**config.mk**
```make
export PLATFORM = asap7
export DESIGN_NAME = mac_pipe
export DESIGN_NICKNAME = d
export VERILOG_FILES = /design/src/rtl/mac_pipe_pkg.sv /design/src/rtl/mac_pipe_mult.sv /design/src/rtl/mac_pipe.sv
export SDC_FILE = /design/constraint.sdc
export NUM_CORES = 1
export LEC_CHECK = 0
export BUFFER_PORTS_ARGS = -buffer_cell BUFx2_ASAP7_75t_R
export CORE_ASPECT_RATIO = 0.7
export CORE_UTILIZATION = 40
export CORNER = WC
export DETAILED_ROUTE_END_ITERATION = 16
export SLEW_MARGIN = 10
export SYNTH_ARGS = -nofsm -noshare
export SYNTH_HDL_FRONTEND = slang
export SYNTH_HIERARCHICAL = 1
export SYNTH_MINIMUM_KEEP_SIZE = 0
export SYNTH_SLANG_ARGS = --single-unit
```
**constraint.sdc**
```tcl
# times in ps, capacitances in fF
create_clock -name CLK -period 1310 [get_ports CLK]
set_input_delay 131 -clock CLK [delete_from_list [all_inputs] [get_ports CLK]]
set_output_delay 131 -clock CLK [all_outputs]
set_load 0.5 [all_outputs]
```
**src/rtl/mac_pipe_pkg.sv**
```systemverilog
// Shared definitions for the pipelined multiply-accumulate block:
// operation encodings and signed range helpers for the accumulator width.
package mac_pipe_pkg;

    typedef enum logic [1:0] {
        OP_MUL    = 2'd0,
        OP_MAC    = 2'd1,
        OP_MSU    = 2'd2,
        OP_CLRMUL = 2'd3
    } op_e;

    // Wide enough for any legal accumulator width; callers truncate to their width.
    function automatic logic [127:0] acc_max(input int w);
        return (128'd1 << (w - 1)) - 128'd1;
    endfunction

    function automatic logic [127:0] acc_min(input int w);
        return ~acc_max(w);
    endfunction

endpackage

```
**src/rtl/mac_pipe_mult.sv**
```systemverilog
// Operand extension, exact signed multiply and a valid-tagged register chain
// that carries the operation alongside each product.
module mac_pipe_mult
    import mac_pipe_pkg::*;
#(
    parameter int WIDTH     = 16,
    parameter int ACC_WIDTH = 2 * WIDTH + 8,
    parameter int STAGES    = 2
) (
    input  logic                        CLK,
    input  logic                        RST,
    input  logic                        EN,
    input  logic                        VLD,
    input  logic [WIDTH-1:0]            A,
    input  logic [WIDTH-1:0]            B,
    input  logic                        A_SIGNED,
    input  logic                        B_SIGNED,
    input  logic [1:0]                  OP,
    output logic                        PROD_VLD,
    output logic signed [ACC_WIDTH-1:0] PROD,
    output op_e                         PROD_OP
);

    localparam int MW = 2 * WIDTH + 2;

    logic signed [WIDTH:0]          a_ext;
    logic signed [WIDTH:0]          b_ext;
    logic signed [MW-1:0]           mul_c;
    logic signed [ACC_WIDTH-1:0]    prod_c;

    logic                           vld_p  [STAGES];
    logic signed [ACC_WIDTH-1:0]    prod_p [STAGES];
    op_e                            op_p   [STAGES];

    // One extra bit per operand makes every signedness combination an exact signed product.
    assign a_ext  = {A_SIGNED & A[WIDTH-1], A};
    assign b_ext  = {B_SIGNED & B[WIDTH-1], B};
    assign mul_c  = MW'(a_ext) * MW'(b_ext);
    assign prod_c = ACC_WIDTH'(mul_c);

    always_ff @(posedge CLK) begin
        if (RST) begin
            for (int i = 0; i < STAGES; i++) vld_p[i] <= 1'b0;
        end else if (EN) begin
            vld_p[0] <= VLD;
            for (int i = 1; i < STAGES; i++) vld_p[i] <= vld_p[i-1];
        end
    end

    always_ff @(posedge CLK) begin
        if (EN) begin
            prod_p[0] <= prod_c;
            op_p[0]   <= op_e'(OP);
            for (int i = 1; i < STAGES; i++) begin
                prod_p[i] <= prod_p[i-1];
                op_p[i]   <= op_p[i-1];
            end
        end
    end

    assign PROD_VLD = vld_p[STAGES-1];
    assign PROD     = prod_p[STAGES-1];
    assign PROD_OP  = op_p[STAGES-1];

endmodule

```
**src/rtl/mac_pipe.sv**
```systemverilog
// Pipelined multiply-accumulate with ready/valid handshake; accumulation,
// overflow detection and optional saturation happen in the output stage.
module mac_pipe
    import mac_pipe_pkg::*;
#(
    parameter int WIDTH     = 16,
    parameter int ACC_WIDTH = 2 * WIDTH + 8,
    parameter int STAGES    = 2,
    parameter int SATURATE  = 0
) (
    input  logic                 CLK,
    input  logic                 RST,
    input  logic                 IN_VALID,
    output logic                 IN_READY,
    input  logic [WIDTH-1:0]     A,
    input  logic [WIDTH-1:0]     B,
    input  logic                 A_SIGNED,
    input  logic                 B_SIGNED,
    input  logic [1:0]           OP,
    output logic                 OUT_VALID,
    input  logic                 OUT_READY,
    output logic [ACC_WIDTH-1:0] O,
    output logic                 OVF
);

    localparam logic signed [ACC_WIDTH-1:0] SMAX = ACC_WIDTH'(acc_max(ACC_WIDTH));
    localparam logic signed [ACC_WIDTH-1:0] SMIN = ACC_WIDTH'(acc_min(ACC_WIDTH));

    logic                        stall;
    logic                        vld_pl;
    logic signed [ACC_WIDTH-1:0] prod_pl;
    op_e                         op_pl;
    logic signed [ACC_WIDTH-1:0] acc;
    logic signed [ACC_WIDTH:0]   sum_c;
    logic                        ovf_c;
    logic signed [ACC_WIDTH-1:0] res_c;

    function automatic logic signed [ACC_WIDTH:0] add_sub(
        input logic signed [ACC_WIDTH-1:0] x,
        input logic signed [ACC_WIDTH-1:0] y,
        input logic                        sub
    );
        logic signed [ACC_WIDTH:0] xe;
        logic signed [ACC_WIDTH:0] ye;
        xe = {x[ACC_WIDTH-1], x};
        ye = {y[ACC_WIDTH-1], y};
        return sub ? (xe - ye) : (xe + ye);
    endfunction

    function automatic logic signed [ACC_WIDTH-1:0] sat_wrap(
        input logic signed [ACC_WIDTH:0] s,
        input logic                      of
    );
        if (of && SATURATE != 0) return s[ACC_WIDTH] ? SMIN : SMAX;
        return s[ACC_WIDTH-1:0];
    endfunction

    assign stall    = OUT_VALID && !OUT_READY;
    assign IN_READY = !stall;

    mac_pipe_mult #(
        .WIDTH     (WIDTH),
        .ACC_WIDTH (ACC_WIDTH),
        .STAGES    (STAGES)
    ) u_mult (
        .CLK      (CLK),
        .RST      (RST),
        .EN       (!stall),
        .VLD      (IN_VALID),
        .A        (A),
        .B        (B),
        .A_SIGNED (A_SIGNED),
        .B_SIGNED (B_SIGNED),
        .OP       (OP),
        .PROD_VLD (vld_pl),
        .PROD     (prod_pl),
        .PROD_OP  (op_pl)
    );

    assign sum_c = add_sub(acc, prod_pl, op_pl == OP_MSU);
    assign ovf_c = sum_c[ACC_WIDTH] ^ sum_c[ACC_WIDTH-1];
    assign res_c = sat_wrap(sum_c, ovf_c);

    // Output stage: accumulator and O register together
    always_ff @(posedge CLK) begin
        if (RST) begin
            OUT_VALID <= 1'b0;
            acc       <= '0;
            O         <= '0;
            OVF       <= 1'b0;
        end else if (!stall) begin
            OUT_VALID <= vld_pl;
            if (vld_pl) begin
                unique case (op_pl)
                    OP_MUL: O <= prod_pl;
                    OP_CLRMUL: begin
                        acc <= prod_pl;
                        O   <= prod_pl;
                        OVF <= 1'b0;
                    end
                    default: begin
                        acc <= res_c;
                        O   <= res_c;
                        OVF <= OVF | ovf_c;
                    end
                endcase
            end
        end
    end

endmodule
```
# After elaboration in Yosys (flattened, before gate mapping)
# Memory sizes are Yosys's and may differ from the RTL's.
# Index checks and enable logic that the tools add are counted.
[op_classes] add_sub_neg=2 multipliers=1 eq_ne=2 mux=11 bitwise_logic=8 n_reduce_logical=7
[op_table] cell="$pmux 40 s2" count=1
[op_table] cell="$add 40x40->41" count=1
[op_table] cell="$mux 41" count=1
[op_table] cell="$sub 40x40->41" count=1
[op_table] cell="$mux 40" count=1
[op_table] cell="$mul 17x17->34" count=1
[op_table] cell="$mux 1" count=7
[op_table] cell="$eq 2x2->1 const B" count=2
[op_table] cell="$or 1x1->1" count=3
[op_table] cell="$reduce_and 3->1" count=1
[op_table] cell="$and 1x1->1" count=2
[op_table] cell="$logic_not 1->1" count=2
[op_table] cell="$logic_not 2->1" count=1
[op_table] cell="$not 1->1" count=2
[op_table] cell="$pmux 1 s2" count=1
[op_table] cell="$reduce_and 2->1" count=1
[op_table] cell="$reduce_or 2->1" count=1
[op_table] cell="$logic_and 1x1->1" count=1
[op_table] cell="$xor 1x1->1" count=1
[word_totals] ff_bits=82 ram_bits=86 in_bits=40 output_inout_bits=43 wordCells=38 mem_count=3
[memory_table] memory="u_mult.prod_p" words=2 width=40 rd=2 rd_clocked_by_memory_dff=0 wr=2 line_no="mac_pipe_mult.sv:32" rtl="logic signed [ACC_WIDTH-1:0] prod_p [STAGES];"
[memory_table] memory="u_mult.op_p" words=2 width=2 rd=2 rd_clocked_by_memory_dff=0 wr=2 line_no="mac_pipe_mult.sv:33" rtl="op_e op_p [STAGES];"
[memory_table] memory="u_mult.vld_p" words=2 width=1 rd=2 rd_clocked_by_memory_dff=0 wr=2 line_no="mac_pipe_mult.sv:31" rtl="logic vld_p [STAGES];"

# Depth between registers and ports, before layout
# Gate-level depths: netlist (run 1).
[logic_depth] ltp_word=6 mapped_depth=27 ltp_nobuf=26

# By module
# Netlist (run 1), hierarchy kept.
[by_module_without_submodules] module="mac_pipe_mult" n_inst=1 cells_each=1834 area_per_inst_um2=201.452 seq_area_each_um2=21.578
[by_module_without_submodules] module="mac_pipe" n_inst=1 cells_each=1225 area_per_inst_um2=138.350 seq_area_each_um2=23.911

# Worst setup path before layout (run 1)
# OpenSTA, ideal clock, no wires.
[synth_timing] path_type="input to register" startpoint="in A[15]" endpoint="mem u_mult/prod_p[0][31] in the netlist's numbering" setup_time_ps=7.9 arrival_ps=1356.3 t_required_ps=1302.1 setup_slack_ps=-54.2 stages=25 n_path_buf=2 cell_sequence="AND2x2 BUFx2 NAND2x1 INVx1 FAx1 INVx1 FAx1 FAx1 FAx1 INVx1 FAx1 INVx1 FAx1 OR2x2 MAJx2 MAJx2 MAJx2 AND3x1 INVx1 AO211x2 AO31x2 AO21x2 OR4x1 OA211x2 BUFx6f"
[synth_lines] item="start: declaration" line_no="mac_pipe.sv:15" rtl="input logic [WIDTH-1:0] A,"
[synth_lines] item="end: declaration" line_no="mac_pipe_mult.sv:32"

==> impl_metrics.csv, run 1 <==
group,metric,value,unit
run_status,run_status,"complete, no violations",
floorplanning,core_region_area,845,um^2
run,max_cap_viol_count,0,
final_layout,commonest_non_fill_non_tap_cell_in_the_layout,"INVx1",
placed_design,worst_setup_timing_slack_at_the_placement_stage,-16.4,ps
critical_path,reg2regPathDepth,16,
clocking,clock_tree.buffer_depth,2,
clocking,worstSkewPairLatency,117,ps
critical_path,setup.worst_path.class,"input port to register",
logic_synthesis,largest_family_of_logic_cells_by_synthesized_area,"simple AND/OR/NAND/NOR gates",
sta,final_max_slew_viol_count,0,
routing,drt-total-wl,7430,um
logic_synthesis,syn_avg_cell_area,0.111,um^2
power_and_ir_drop,vdd.ir_drop.worst,0.00609,V
logic_synthesis,post_synth_xor_area_fraction,0.133,
sta,totalNegativeSetupSlack,0,ps
floorplanning,start_util,0.402,
floorplanning,chipHeight,26.4,um
final_layout,mostFrequentLayoutCells,"INVx1 (561), AND2x2 (317), FAx1 (242)",
logic_synthesis,ys.flop_type,"DFFHQNx1",
critical_path,nature_of_the_critical_path_startpoint,"input port",
final_layout,fin_nets,3260,
critical_path,cp-endpoint,"u_mult/prod_p[0][31]",
routing,avgViaCountPerCell,7.47,
logic_synthesis,synth.ff_latch_count,156,
critical_path,cp_max_fo,4,
final_layout,diodes,0,
floorplanning,fp.dieW,36.8,um
global_routing,grt_pass1_vias,20900,
critical_path,cp_depth,23,
final_layout,drive_above_1_share,0.413,
global_routing,wire_length_of_the_first_global_routing_pass,11500,um
sta,worstMarginPinSlew,242,ps
logic_synthesis,fraction_of_registers_with_async_set_or_reset_after_synthesis,0,
sta,finalWorstPathRequiredPeriod,1215,ps
sta,max_slew_headroom,0.244,
final_layout,flow.area_growth_from_synthesis,2.43,%
sta,hold_slack_final,53.4,ps
critical_path,crit_required,1406,ps
power_and_ir_drop,power_density,6180,mW/mm^2
logic_synthesis,synth_fp_nets,3341,
global_routing,globalRouteOverflowTotal,0,
logic_synthesis,mappedNetlistArea,340,um^2
floorplanning,io-pin-count,83,
routing,drtIter0Drc,568,
clocking,clock_sinks,156,
sta,max_freq,823,MHz
global_routing,globalRouteTotalUtil,0.0918,
sta,hold_viol,0,
sta,fin_skew,10.3,ps
critical_path,max_stage_delay,127,ps
sta,grt_setup_unrepaired,"false",
placed_design,port_buffers,82,
critical_path,nature_of_the_critical_path_endpoint,"register",
routing,num_vias,24000,
hold_path,hp-class,"input port to register",
logic_synthesis,synth.lib_cells_used.distinct,51,
critical_path,crit_path_frequent_cell,"FAx1",
routing,antenna_violating_nets_post_route,0,
placed_design,numPlacedInstances,3185,
sta,post-route-worst-setup-slack,94.6,ps
global_routing,grt_max_degree,75,
critical_path,setup.reg_to_reg.worst_slack,268,ps
sta,layout_worst_path_cycle_share,0.928,
clocking,tritoncts.num_buffers,17,
critical_path,worst_r2r_startpoint,"u_mult/prod_p[0][42]",
floorplanning,placementRows,90,
sta,setup_viol_count_final,0,
critical_path,crit_path_cell_trace,"BUFx2 -> AND2x2 -> NAND2x2 -> INVx2 -> FAx1 -> INVx1 -> FAx1 -> FAx1 -> FAx1 -> INVx1 -> FAx1 -> INVx1 -> FAx1 -> MAJx2 -> MAJx2 -> MAJx2 -> AND3x1 -> INVx1 -> AO211x2 -> AO31x2 -> AO21x2 -> OR4x1 -> OA211x2",
placed_design,globalplace.congestion,0.587,
logic_synthesis,synthesized_instance_count,3059,
clocking,htree_num_levels,4,
final_layout,multi_input_comb_area,248,um^2
routing,detail_route.wl_per_cell,2.31,um
clocking,cts.hold.buffers_added,0,
final_layout,instances_no_fill,3216,
floorplanning,die_area,972,um^2
final_layout,regArea,45.5,um^2
routing,drtPass1Iterations,6,
critical_path,cpLargestDelayFamily,"adder cells",
logic_synthesis,number_of_warnings_reported_in_the_yosys_synthesis_log,33,
critical_path,arrival_time_of_the_worst_setup_path,1311,ps
critical_path,worst_setup_path_startpoint,"A[15]",
critical_path,critPathBufInv,6,
clocking,cts_tree,"done",
critical_path,reg2reg_to,"O[37]",
logic_synthesis,synth-simple-area-share,0.245,
logic_synthesis,synth-seq-area-share,0.134,
logic_synthesis,synth-adder-area-share,0.176,
final_layout,finalCoreUtilization,0.412,
routing,remaining_drc_errors,0,
logic_synthesis,synth-compound-area-share,0.176,
final_layout,fillerInstances,4387,
power_and_ir_drop,p_leak,3.81,uW
clocking,postCtsSetupBuffers,0,
clocking,cts.reportedPaths.clkPinSlew,19,ps
clocking,clock_tree.root_cell,"BUFx8",
placed_design,detailedPlacementHpwl,5990,um
critical_path,cpMaxStageDelayCell,"FAx1",
clocking,cts_resized,0,
## synth_stat cells, drive strengths merged, types with 2 or more instances
master	n	area (um^2)
AND4	17	1.74
AO221	7	1.02
DFFHQN	156	45.5
NOR3	7	1.12
AO31	4	0.933
OAI21	29	3.38
AO22	6	0.787
AND2	321	28.3
FA	242	49.4
OR5	10	1.17
OA22	3	0.437
NOR2	83	7.26
INV	569	24.9
AOI211	15	2.62
OR4	38	3.89
MAJ	79	10.4
OAI22	4	0.583
AO21	151	13.2
BUF	279	21.4
OA211	100	11.7
OA222	2	0.350
NAND2	209	18.3
XNOR2	186	30.0
AOI21	29	3.38
AND3	91	8.12
AOI22	2	0.292
OR3	62	5.47
AO32	20	2.33
OA21	146	14.9
AND5	4	0.467
XOR2	95	15.2
AOI221	4	0.816
NAND3	12	1.92
OR2	63	5.60
OA31	9	1.97
AO211	2	0.467
## worst reg2reg max path: cells and delay by family (launching register included)
| kind | cells | stage delay (ps) |
|---|---|---|
| AO/OA/AOI/OAI | 7 | 370 |
| AND/OR/NAND/NOR | 5 | 324 |
| buffers and inverters | 2 | 145 |
| XOR/XNOR | 2 | 122 |
| flip-flops | 1 | 74 |
## worst min path at each step
stage / startpoint / cells after the start / to
6_report: OP[0] / 2 / u_mult/op_p[0][0]
5_1_grt: OP[0] / 2 / u_mult/op_p[0][0]
4_1_cts: OP[0] / 2 / u_mult/op_p[0][0]
3_5_place_dp: u_mult/prod_p[0][4] / 1 / u_mult/prod_p[0][4]
3_3_place_gp: u_mult/prod_p[0][6] / 1 / u_mult/prod_p[0][6]
2_1_floorplan: u_mult/prod_p[0][4] / 1 / u_mult/prod_p[0][4]
## layout make-up
class | instances | area share
inverter | 569 | 0.0720
multi-input combinational | 2055 | 0.713
clock inverter | 8 | 0.00494
sequential | 156 | 0.131
clock buffer | 23 | 0.0208
timing repair buffer | 179 | 0.0392
tap | 226 | 0.0189
## routing by layer
metal,global-route usage,wire [um],up-vias,part of all wire
M2,0.270,3520,13700,0.47
M3,0.149,3010,1398,0.40
M6,0,0,0,0
M5,0.0108,87,0,0.012
M7,0,0,-,0
M1,-,-,8845,-
M4,0.0226,815,95,0.11
## registers in the layout (all words and copies together), names as in the netlist
signal / flops
O: 40
OUT_VALID: 1
OVF: 1
acc: 40
u_mult/op_p: 4
u_mult/prod_p: 68
u_mult/vld_p: 2
## cell families (layout without fill, tap and decap cells)
| kind of cell | Yosys count | in the layout |
|---|---|---|
| and+or+nand+nor | 917 | 917 |
| buffers and inverters | 848 | 779 |
| AOI/OAI and AO/OA | 536 | 536 |
| adders and majority gates | 321 | 321 |
| xor gates and xnor gates | 281 | 281 |
| DFF | 156 | 156 |
## power by group
part | internal [uW] | switching [uW] | leakage (uW)
registers | 199 | 17.9 | 0.447
logic | 936 | 840 | 3.19
clock network | 97.3 | 55.2 | 0.175
## per-stage QoR
| step | power [uW] | cell area [um^2] |
|---|---|---|
| 2_1_floorplan | 1850 | 340 |
| 3_3_place_gp | 2000 | 339 |
| 3_5_place_dp | 2010 | 339 |
| 4_1_cts | 2160 | 348 |
| 5_1_grt | 2250 | 348 |
| 6_report | 2150 | 348 |
(Power assumes the default switching activity.)
==> run 2, diff against run 1 <==
--- a/config.mk
+++ b/config.mk
@@ -5,8 +5,8 @@
 export SDC_FILE = /design/constraint.sdc
 export NUM_CORES = 1
 export LEC_CHECK = 0
+export ABC_AREA = 1
 export BUFFER_PORTS_ARGS = -buffer_cell BUFx2_ASAP7_75t_R
-export CORE_ASPECT_RATIO = 0.7
 export CORE_UTILIZATION = 40
 export CORNER = WC
 export DETAILED_ROUTE_END_ITERATION = 16
==> impl_metrics.csv, run 2 <==
group,metric,value,unit
routing,drtPass1Iterations,4,
sta,layout_worst_path_cycle_share,0.948,
power_and_ir_drop,p_leak,4.04,uW
run_status,run_status,"complete, no violations",
floorplanning,core_region_area,887,um^2
logic_synthesis,number_of_warnings_reported_in_the_yosys_synthesis_log,33,
sta,max_slew_headroom,0.177,
final_layout,largest-register,"u_mult/prod_p",
logic_synthesis,ys.flop_type,"DFFHQNx1",
sta,post-route-worst-setup-slack,67.7,ps
run,max_cap_viol_count,0,
sta,grt_setup_unrepaired,"false",
routing,route.layer.m2.wl,3030,um
logic_synthesis,synth.cells.most_frequent,"INVx1 (737), AND2x2 (362), NOR2x1 (295)",
placed_design,globalplace.congestion,0.594,
sta,finalWorstPathRequiredPeriod,1242,ps
logic_synthesis,synth.lib_cells_used.distinct,41,
logic_synthesis,fraction_of_registers_with_async_set_or_reset_after_synthesis,0,
critical_path,crit_required,1387,ps
global_routing,globalRouteOverflowTotal,0,
clocking,cts.hold.buffers_added,0,
hold_path,hold_sp,"OP[1]",
critical_path,nature_of_the_critical_path_endpoint,"register",
logic_synthesis,synth_top_area_frac,0.138,
final_layout,fin_nets,3577,
global_routing,wire_length_of_the_first_global_routing_pass,11400,um
clocking,worstSkewPairLatency,121,ps
final_layout,regArea,45.5,um^2
critical_path,crit_path_cell_trace,"BUFx2 -> NAND2x1 -> NOR2x1 -> XOR2x2 -> XOR2x2 -> AO32x1 -> FAx1 -> INVx1 -> XOR2x2 -> FAx1 -> INVx1 -> FAx1 -> XOR2x2 -> AO21x1 -> AND3x1 -> OR3x1 -> AO21x1 -> OR3x1 -> OAI22x1",
power_and_ir_drop,vdd.ir_drop.worst,0.00385,V
final_layout,flow.area_growth_from_synthesis,2.37,%
sta,worstMarginPinSlew,263,ps
logic_synthesis,synthesized_instance_count,3379,
logic_synthesis,synth.ff_latch_count,156,
final_layout,commonest_non_fill_non_tap_cell_in_the_layout,"INVx1",
sta,hold_slack_final,41.0,ps
routing,antenna_violating_nets_post_route,0,
logic_synthesis,synth_top_area_cells,"FAx1 (14%), DFFHQNx1 (13%), INVx1 (9.0%)",
critical_path,max_stage_delay,194,ps
final_layout,diodes,0,
clocking,cts_resized,0,
clocking,clock_tree.buffer_depth,2,
routing,drt-total-wl,7030,um
final_layout,finalCoreUtilization,0.414,
critical_path,arrival_time_of_the_worst_setup_path,1320,ps
logic_synthesis,most_numerous_cell_in_the_yosys_netlist,"INVx1",
floorplanning,placementRows,110,
final_layout,drive_above_1_share,0.293,
floorplanning,start_util,0.404,
logic_synthesis,mappedNetlistArea,358,um^2
global_routing,globalRouteTotalUtil,0.0851,
logic_synthesis,synth-seq-area-share,0.127,
logic_synthesis,syn_avg_cell_area,0.106,um^2
logic_synthesis,synth_fp_nets,3661,
sta,hold_viol,0,
critical_path,cpMaxStageDelayCell,"FAx1",
final_layout,biggestRegsByFlops,"u_mult/prod_p x68, O x40, acc x40",
clocking,postCtsSetupBuffers,0,
routing,routed-wl-m4,436,um
critical_path,worst_setup_path_startpoint,"A[15]",
placed_design,numPlacedInstances,3552,
global_routing,grt_pass1_vias,22100,
sta,fin_skew,14.2,ps
clocking,tritoncts.num_buffers,17,
floorplanning,chipHeight,31.9,um
placed_design,detailedPlacementHpwl,5890,um
critical_path,worst_r2r_startpoint,"u_mult/op_p[0][2]",
sta,setup_viol_count_final,0,
placed_design,port_buffers,82,
final_layout,multi_input_comb_area,263,um^2
clocking,cts.reportedPaths.clkPinSlew,22,ps
logic_synthesis,synth_top_cell_by_area,"FAx1",
final_layout,fillerInstances,4795,
routing,num_vias,23600,
floorplanning,io-pin-count,83,
final_layout,instances_no_fill,3584,
power_and_ir_drop,power_density,5750,mW/mm^2
final_layout,mostFrequentLayoutCells,"INVx1 (729), AND2x2 (362), NOR2x1 (295)",
clocking,cts_tree,"done",
critical_path,nature_of_the_critical_path_startpoint,"input port",
routing,wl_m3,3460,um
final_layout,largest_register_ff_count,68,
routing,remaining_drc_errors,0,
critical_path,crit_path_frequent_cell,"XOR2x2",
global_routing,grt_max_degree,53,
sta,final_max_slew_viol_count,0,
placed_design,worst_setup_timing_slack_at_the_placement_stage,-51.7,ps
critical_path,setup.worst_path.class,"input port to register",
sta,max_freq,805,MHz
critical_path,cp_max_fo,17,
clocking,clock_tree.root_cell,"BUFx8",
clocking,clock_sinks,156,
routing,avgViaCountPerCell,6.59,
hold_path,hp-class,"input port to register",
floorplanning,fp.dieW,31.9,um
floorplanning,die_area,0.00102,mm^2
routing,drtIter0Drc,408,
routing,detail_route.wl_per_cell,1.96,um
clocking,htree_num_levels,4,
run 2: cell count changes in the layout (fill, tap and decap cells not counted), sizes merged, moves of 64 or more:
cell	change
MAJ	-69
XNOR2	-151
OAI21	+131
BUF	-64
NOR2	+229
AOI21	+151
INV	+187
XOR2	+89
OA211	-98
run 2: final cells by class:
class	instances	share of cell area
clock buffers	19	0.0156
flip-flops and latches	156	0.124
clock inverters	13	0.00691
repair buffers	119	0.0242
multi-input cells	2249	0.717
well taps	276	0.0219
inverters	752	0.0908
run 2: routing by layer:
| layer | share of wire | GRT usage |
|---|---|---|
| M7 | 0 | 0 |
| M6 | 0 | 0 |
| M5 | 0.014 | 0.0120 |
| M4 | 0.062 | 0.0113 |
| M3 | 0.49 | 0.173 |
| M2 | 0.43 | 0.216 |
run 2: through the flow:
| stage | setup TNS [ps] | cell area [um^2] | total power (uW) |
|---|---|---|---|
| after floorplan | 0 | 359 | 1880 |
| after global placement | -98.3 | 359 | 1980 |
| after detailed placement | -142 | 359 | 1990 |
| after CTS | 0 | 367 | 2130 |
| after global routing | 0 | 367 | 2220 |
| final | 0 | 367 | 2110 |
run 2: power breakdown:
part	internal, uW	total [uW]	switching [uW]
Clock	79.4	136	56.7
Combinational	853	1750	893
Sequential	206	223	16.0
Total	1140	2110	966
run 2: cells by family after synthesis:
| family | count (synthesis) | share of synthesized area |
|---|---|---|
| adder cells (fa/ha/maj) | 252 | 0.141 |
| XOR/XNOR | 219 | 0.0985 |
| AND/OR/NAND/NOR | 1041 | 0.275 |
| buffers and inverters | 974 | 0.140 |
| flip-flops | 156 | 0.127 |
| AO/OA/AOI/OAI | 737 | 0.218 |
run 2: path summary, 6_finish.rpt:
check | to | slack (ps) | cells past startpoint
worst max-delay path | u_mult/prod_p[0][39] | 68 | 19
worst min-delay path | u_mult/op_p[0][1] | 41 | 2
worst max register to register | O[39] | 327 | 20
worst min register to register | u_mult/prod_p[0][2] | 79 | 1
run 2: worst max-delay path: cells and delay by family:
kind	cells	cell delay, ps
adders and majority gates	3	355
xor gates and xnor gates	4	236
AOI/OAI and AO/OA	4	231
and+or+nand+nor	5	207
buffers and inverters	3	147
==> run 3, diff against run 2 <==
--- a/config.mk
+++ b/config.mk
@@ -7,9 +7,11 @@
 export LEC_CHECK = 0
 export ABC_AREA = 1
 export BUFFER_PORTS_ARGS = -buffer_cell BUFx2_ASAP7_75t_R
+export CORE_MARGIN = 2
 export CORE_UTILIZATION = 40
 export CORNER = WC
 export DETAILED_ROUTE_END_ITERATION = 16
+export PLACE_DENSITY_LB_ADDON = 0.25
 export SLEW_MARGIN = 10
 export SYNTH_ARGS = -nofsm -noshare
 export SYNTH_HDL_FRONTEND = slang
==> impl_metrics.csv, run 3 (synthesized netlist as in run 2, its figures left out) <==
group,metric,value,unit
run_status,run_status,"complete, no violations",
floorplanning,chipHeight,33.9,um
power_and_ir_drop,pwr-share-seq,0.105,
power_and_ir_drop,p_sw,968,uW
routing,drt-total-wl,7240,um
final_layout,flow.area_growth_from_synthesis,2.70,%
floorplanning,fp.dieW,33.9,um
placed_design,numPlacedInstances,3557,
routing,antenna_violating_nets_post_route,0,
clocking,cts_tree,"done",
global_routing,wire_length_of_the_first_global_routing_pass,11600,um
critical_path,crit_required,1390,ps
routing,routed-wl-m4,451,um
sta,fin_skew,22.9,ps
routing,wl_m3,3590,um
power_and_ir_drop,power_frac_comb,0.829,
placed_design,port_buffers,82,
power_and_ir_drop,vdd.ir_drop.worst,0.00340,V
routing,drtIter0Drc,420,
sta,finalWorstPathRequiredPeriod,1230,ps
final_layout,commonest_non_fill_non_tap_cell_in_the_layout,"INVx1",
sta,hold_viol,0,
global_routing,grt_max_degree,65,
critical_path,setup.worst_path.class,"input port to register",
routing,remaining_drc_errors,0,
final_layout,diodes,0,
clocking,htree_num_levels,4,
power_and_ir_drop,power_density,5740,mW/mm^2
sta,final_max_slew_viol_count,0,
sta,setup_viol_count_final,0,
placed_design,globalplace.congestion,0.583,
power_and_ir_drop,p_leak,4.05,uW
sta,layout_worst_path_cycle_share,0.939,
clocking,clock_tree.buffer_depth,2,
final_layout,mostFrequentLayoutCells,"INVx1 (729), AND2x2 (362), NOR2x1 (295)",
final_layout,fillerInstances,4777,
critical_path,arrival_time_of_the_worst_setup_path,1310,ps
floorplanning,die_area,0.00115,mm^2
clocking,cts.hold.buffers_added,0,
final_layout,instances_no_fill,3589,
floorplanning,io-pin-count,83,
sta,grt_setup_unrepaired,"false",
clocking,postCtsSetupBuffers,0,
sta,worstMarginPinSlew,255,ps
global_routing,grt_pass1_vias,22200,
global_routing,globalRouteOverflowTotal,0,
global_routing,globalRouteTotalUtil,0.0770,
critical_path,cp_max_fo,10,
routing,avgViaCountPerCell,6.60,
floorplanning,core_region_area,887,um^2
critical_path,nature_of_the_critical_path_startpoint,"input port",
critical_path,nature_of_the_critical_path_endpoint,"register",
sta,hold_slack_final,41.2,ps
routing,detail_route.wl_per_cell,2.02,um
final_layout,largest_register_ff_count,68,
routing,num_vias,23700,
routing,drtPass1Iterations,4,
clocking,cts.reportedPaths.clkPinSlew,21,ps
routing,route.layer.m2.wl,3090,um
placed_design,detailedPlacementHpwl,6100,um
power_and_ir_drop,netSwitchingFraction,0.458,
routing,routed.top_layer,"M6",
power_and_ir_drop,finalPower,2110,uW
sta,max_freq,813,MHz
clocking,worstSkewPairLatency,127,ps
clocking,cts_resized,0,
clocking,clock_tree.root_cell,"BUFx8",
hold_path,hp-class,"input port to register",
clocking,tritoncts.num_buffers,17,
floorplanning,start_util,0.404,
power_and_ir_drop,cellInternalPower,1140,uW
final_layout,fin_nets,3582,
power_and_ir_drop,clockPowerShare,0.066,
final_layout,drive_above_1_share,0.294,
final_layout,largest-register,"u_mult/prod_p",
final_layout,biggestRegsByFlops,"u_mult/prod_p x68, O x40, acc x40",
floorplanning,placementRows,110,
final_layout,finalCoreUtilization,0.415,
sta,max_slew_headroom,0.204,
clocking,clock_sinks,156,
run,max_cap_viol_count,0,
==> run 3: cell types whose count changed in the layout (fill, tap and decap cells not counted), sizes merged <==
cell and delta:
INV -2, CKINVDC +3, BUF +4
==> run 3: routing by layer <==
| metal | global-route usage | vias to the layer above |
|---|---|---|
| M2 | 0.193 | 13300 |
| M4 | 0.0107 | 88 |
| M7 | 0 | - |
| M6 | 0 | 0 |
| M5 | 0.0110 | 2 |
| M3 | 0.157 | 842 |
| M1 | - | 9442 |
==> run 3: worst max-delay path, cell delays in order <==
cell	delay, ps
BUFx2	42
NAND2x1	46
NOR2x1	38
XOR2x2	47
XOR2x2	70
AO32x1	135
FAx1	196
INVx1	72
XOR2x2	55
FAx1	63
INVx1	29
FAx1	101
XOR2x2	65
AO21x1	39
AND3x1	25
OR3x1	40
AO21x1	35
OR3x1	48
OAI22x1	22
==> run 3: area by class of cell <==
| type | count | area (um^2) | share of cell area |
|---|---|---|---|
| clock inverter | 14 | 3.24 | 0.00879 |
| sequential | 156 | 45.5 | 0.124 |
| clock buffer | 18 | 5.74 | 0.0156 |
| timing repair buffer | 124 | 9.33 | 0.0254 |
| multi-input combinational | 2249 | 263 | 0.714 |
| tap | 276 | 8.05 | 0.0219 |
| inverter | 752 | 33.3 | 0.0906 |
==> run 3: worst paths after layout <==
path	cells past startpoint	slack, ps	to	from
min	2	41	u_mult/op_p[0][1]	OP[1]
max reg2reg	20	319	O[39]	u_mult/op_p[0][2]
min reg2reg	1	78	OVF	OVF
max	19	80	u_mult/prod_p[0][39]	A[15]
==> run 3: power by group through the flow <==
stage / combinational, uW / clock (uW) / sequential [uW]
3_3_place_gp: 1760 / 0 / 226
2_1_floorplan: 1650 / 0 / 225
4_1_cts: 1770 / 142 / 223
5_1_grt: 1860 / 146 / 224
3_5_place_dp: 1770 / 0 / 227
6_report: 1750 / 140 / 223
==> run 3: stage by stage <==
step | TNS, ps | instance area, um^2 | setup WS (ps)
after global placement | -45.2 | 359 | -31.3
after global routing | 0 | 368 | 30.5
after floorplan | 0 | 359 | 4.17
final | 0 | 368 | 80.0
after CTS | 0 | 368 | 82.3
after detailed placement | -79.3 | 359 | -36.3
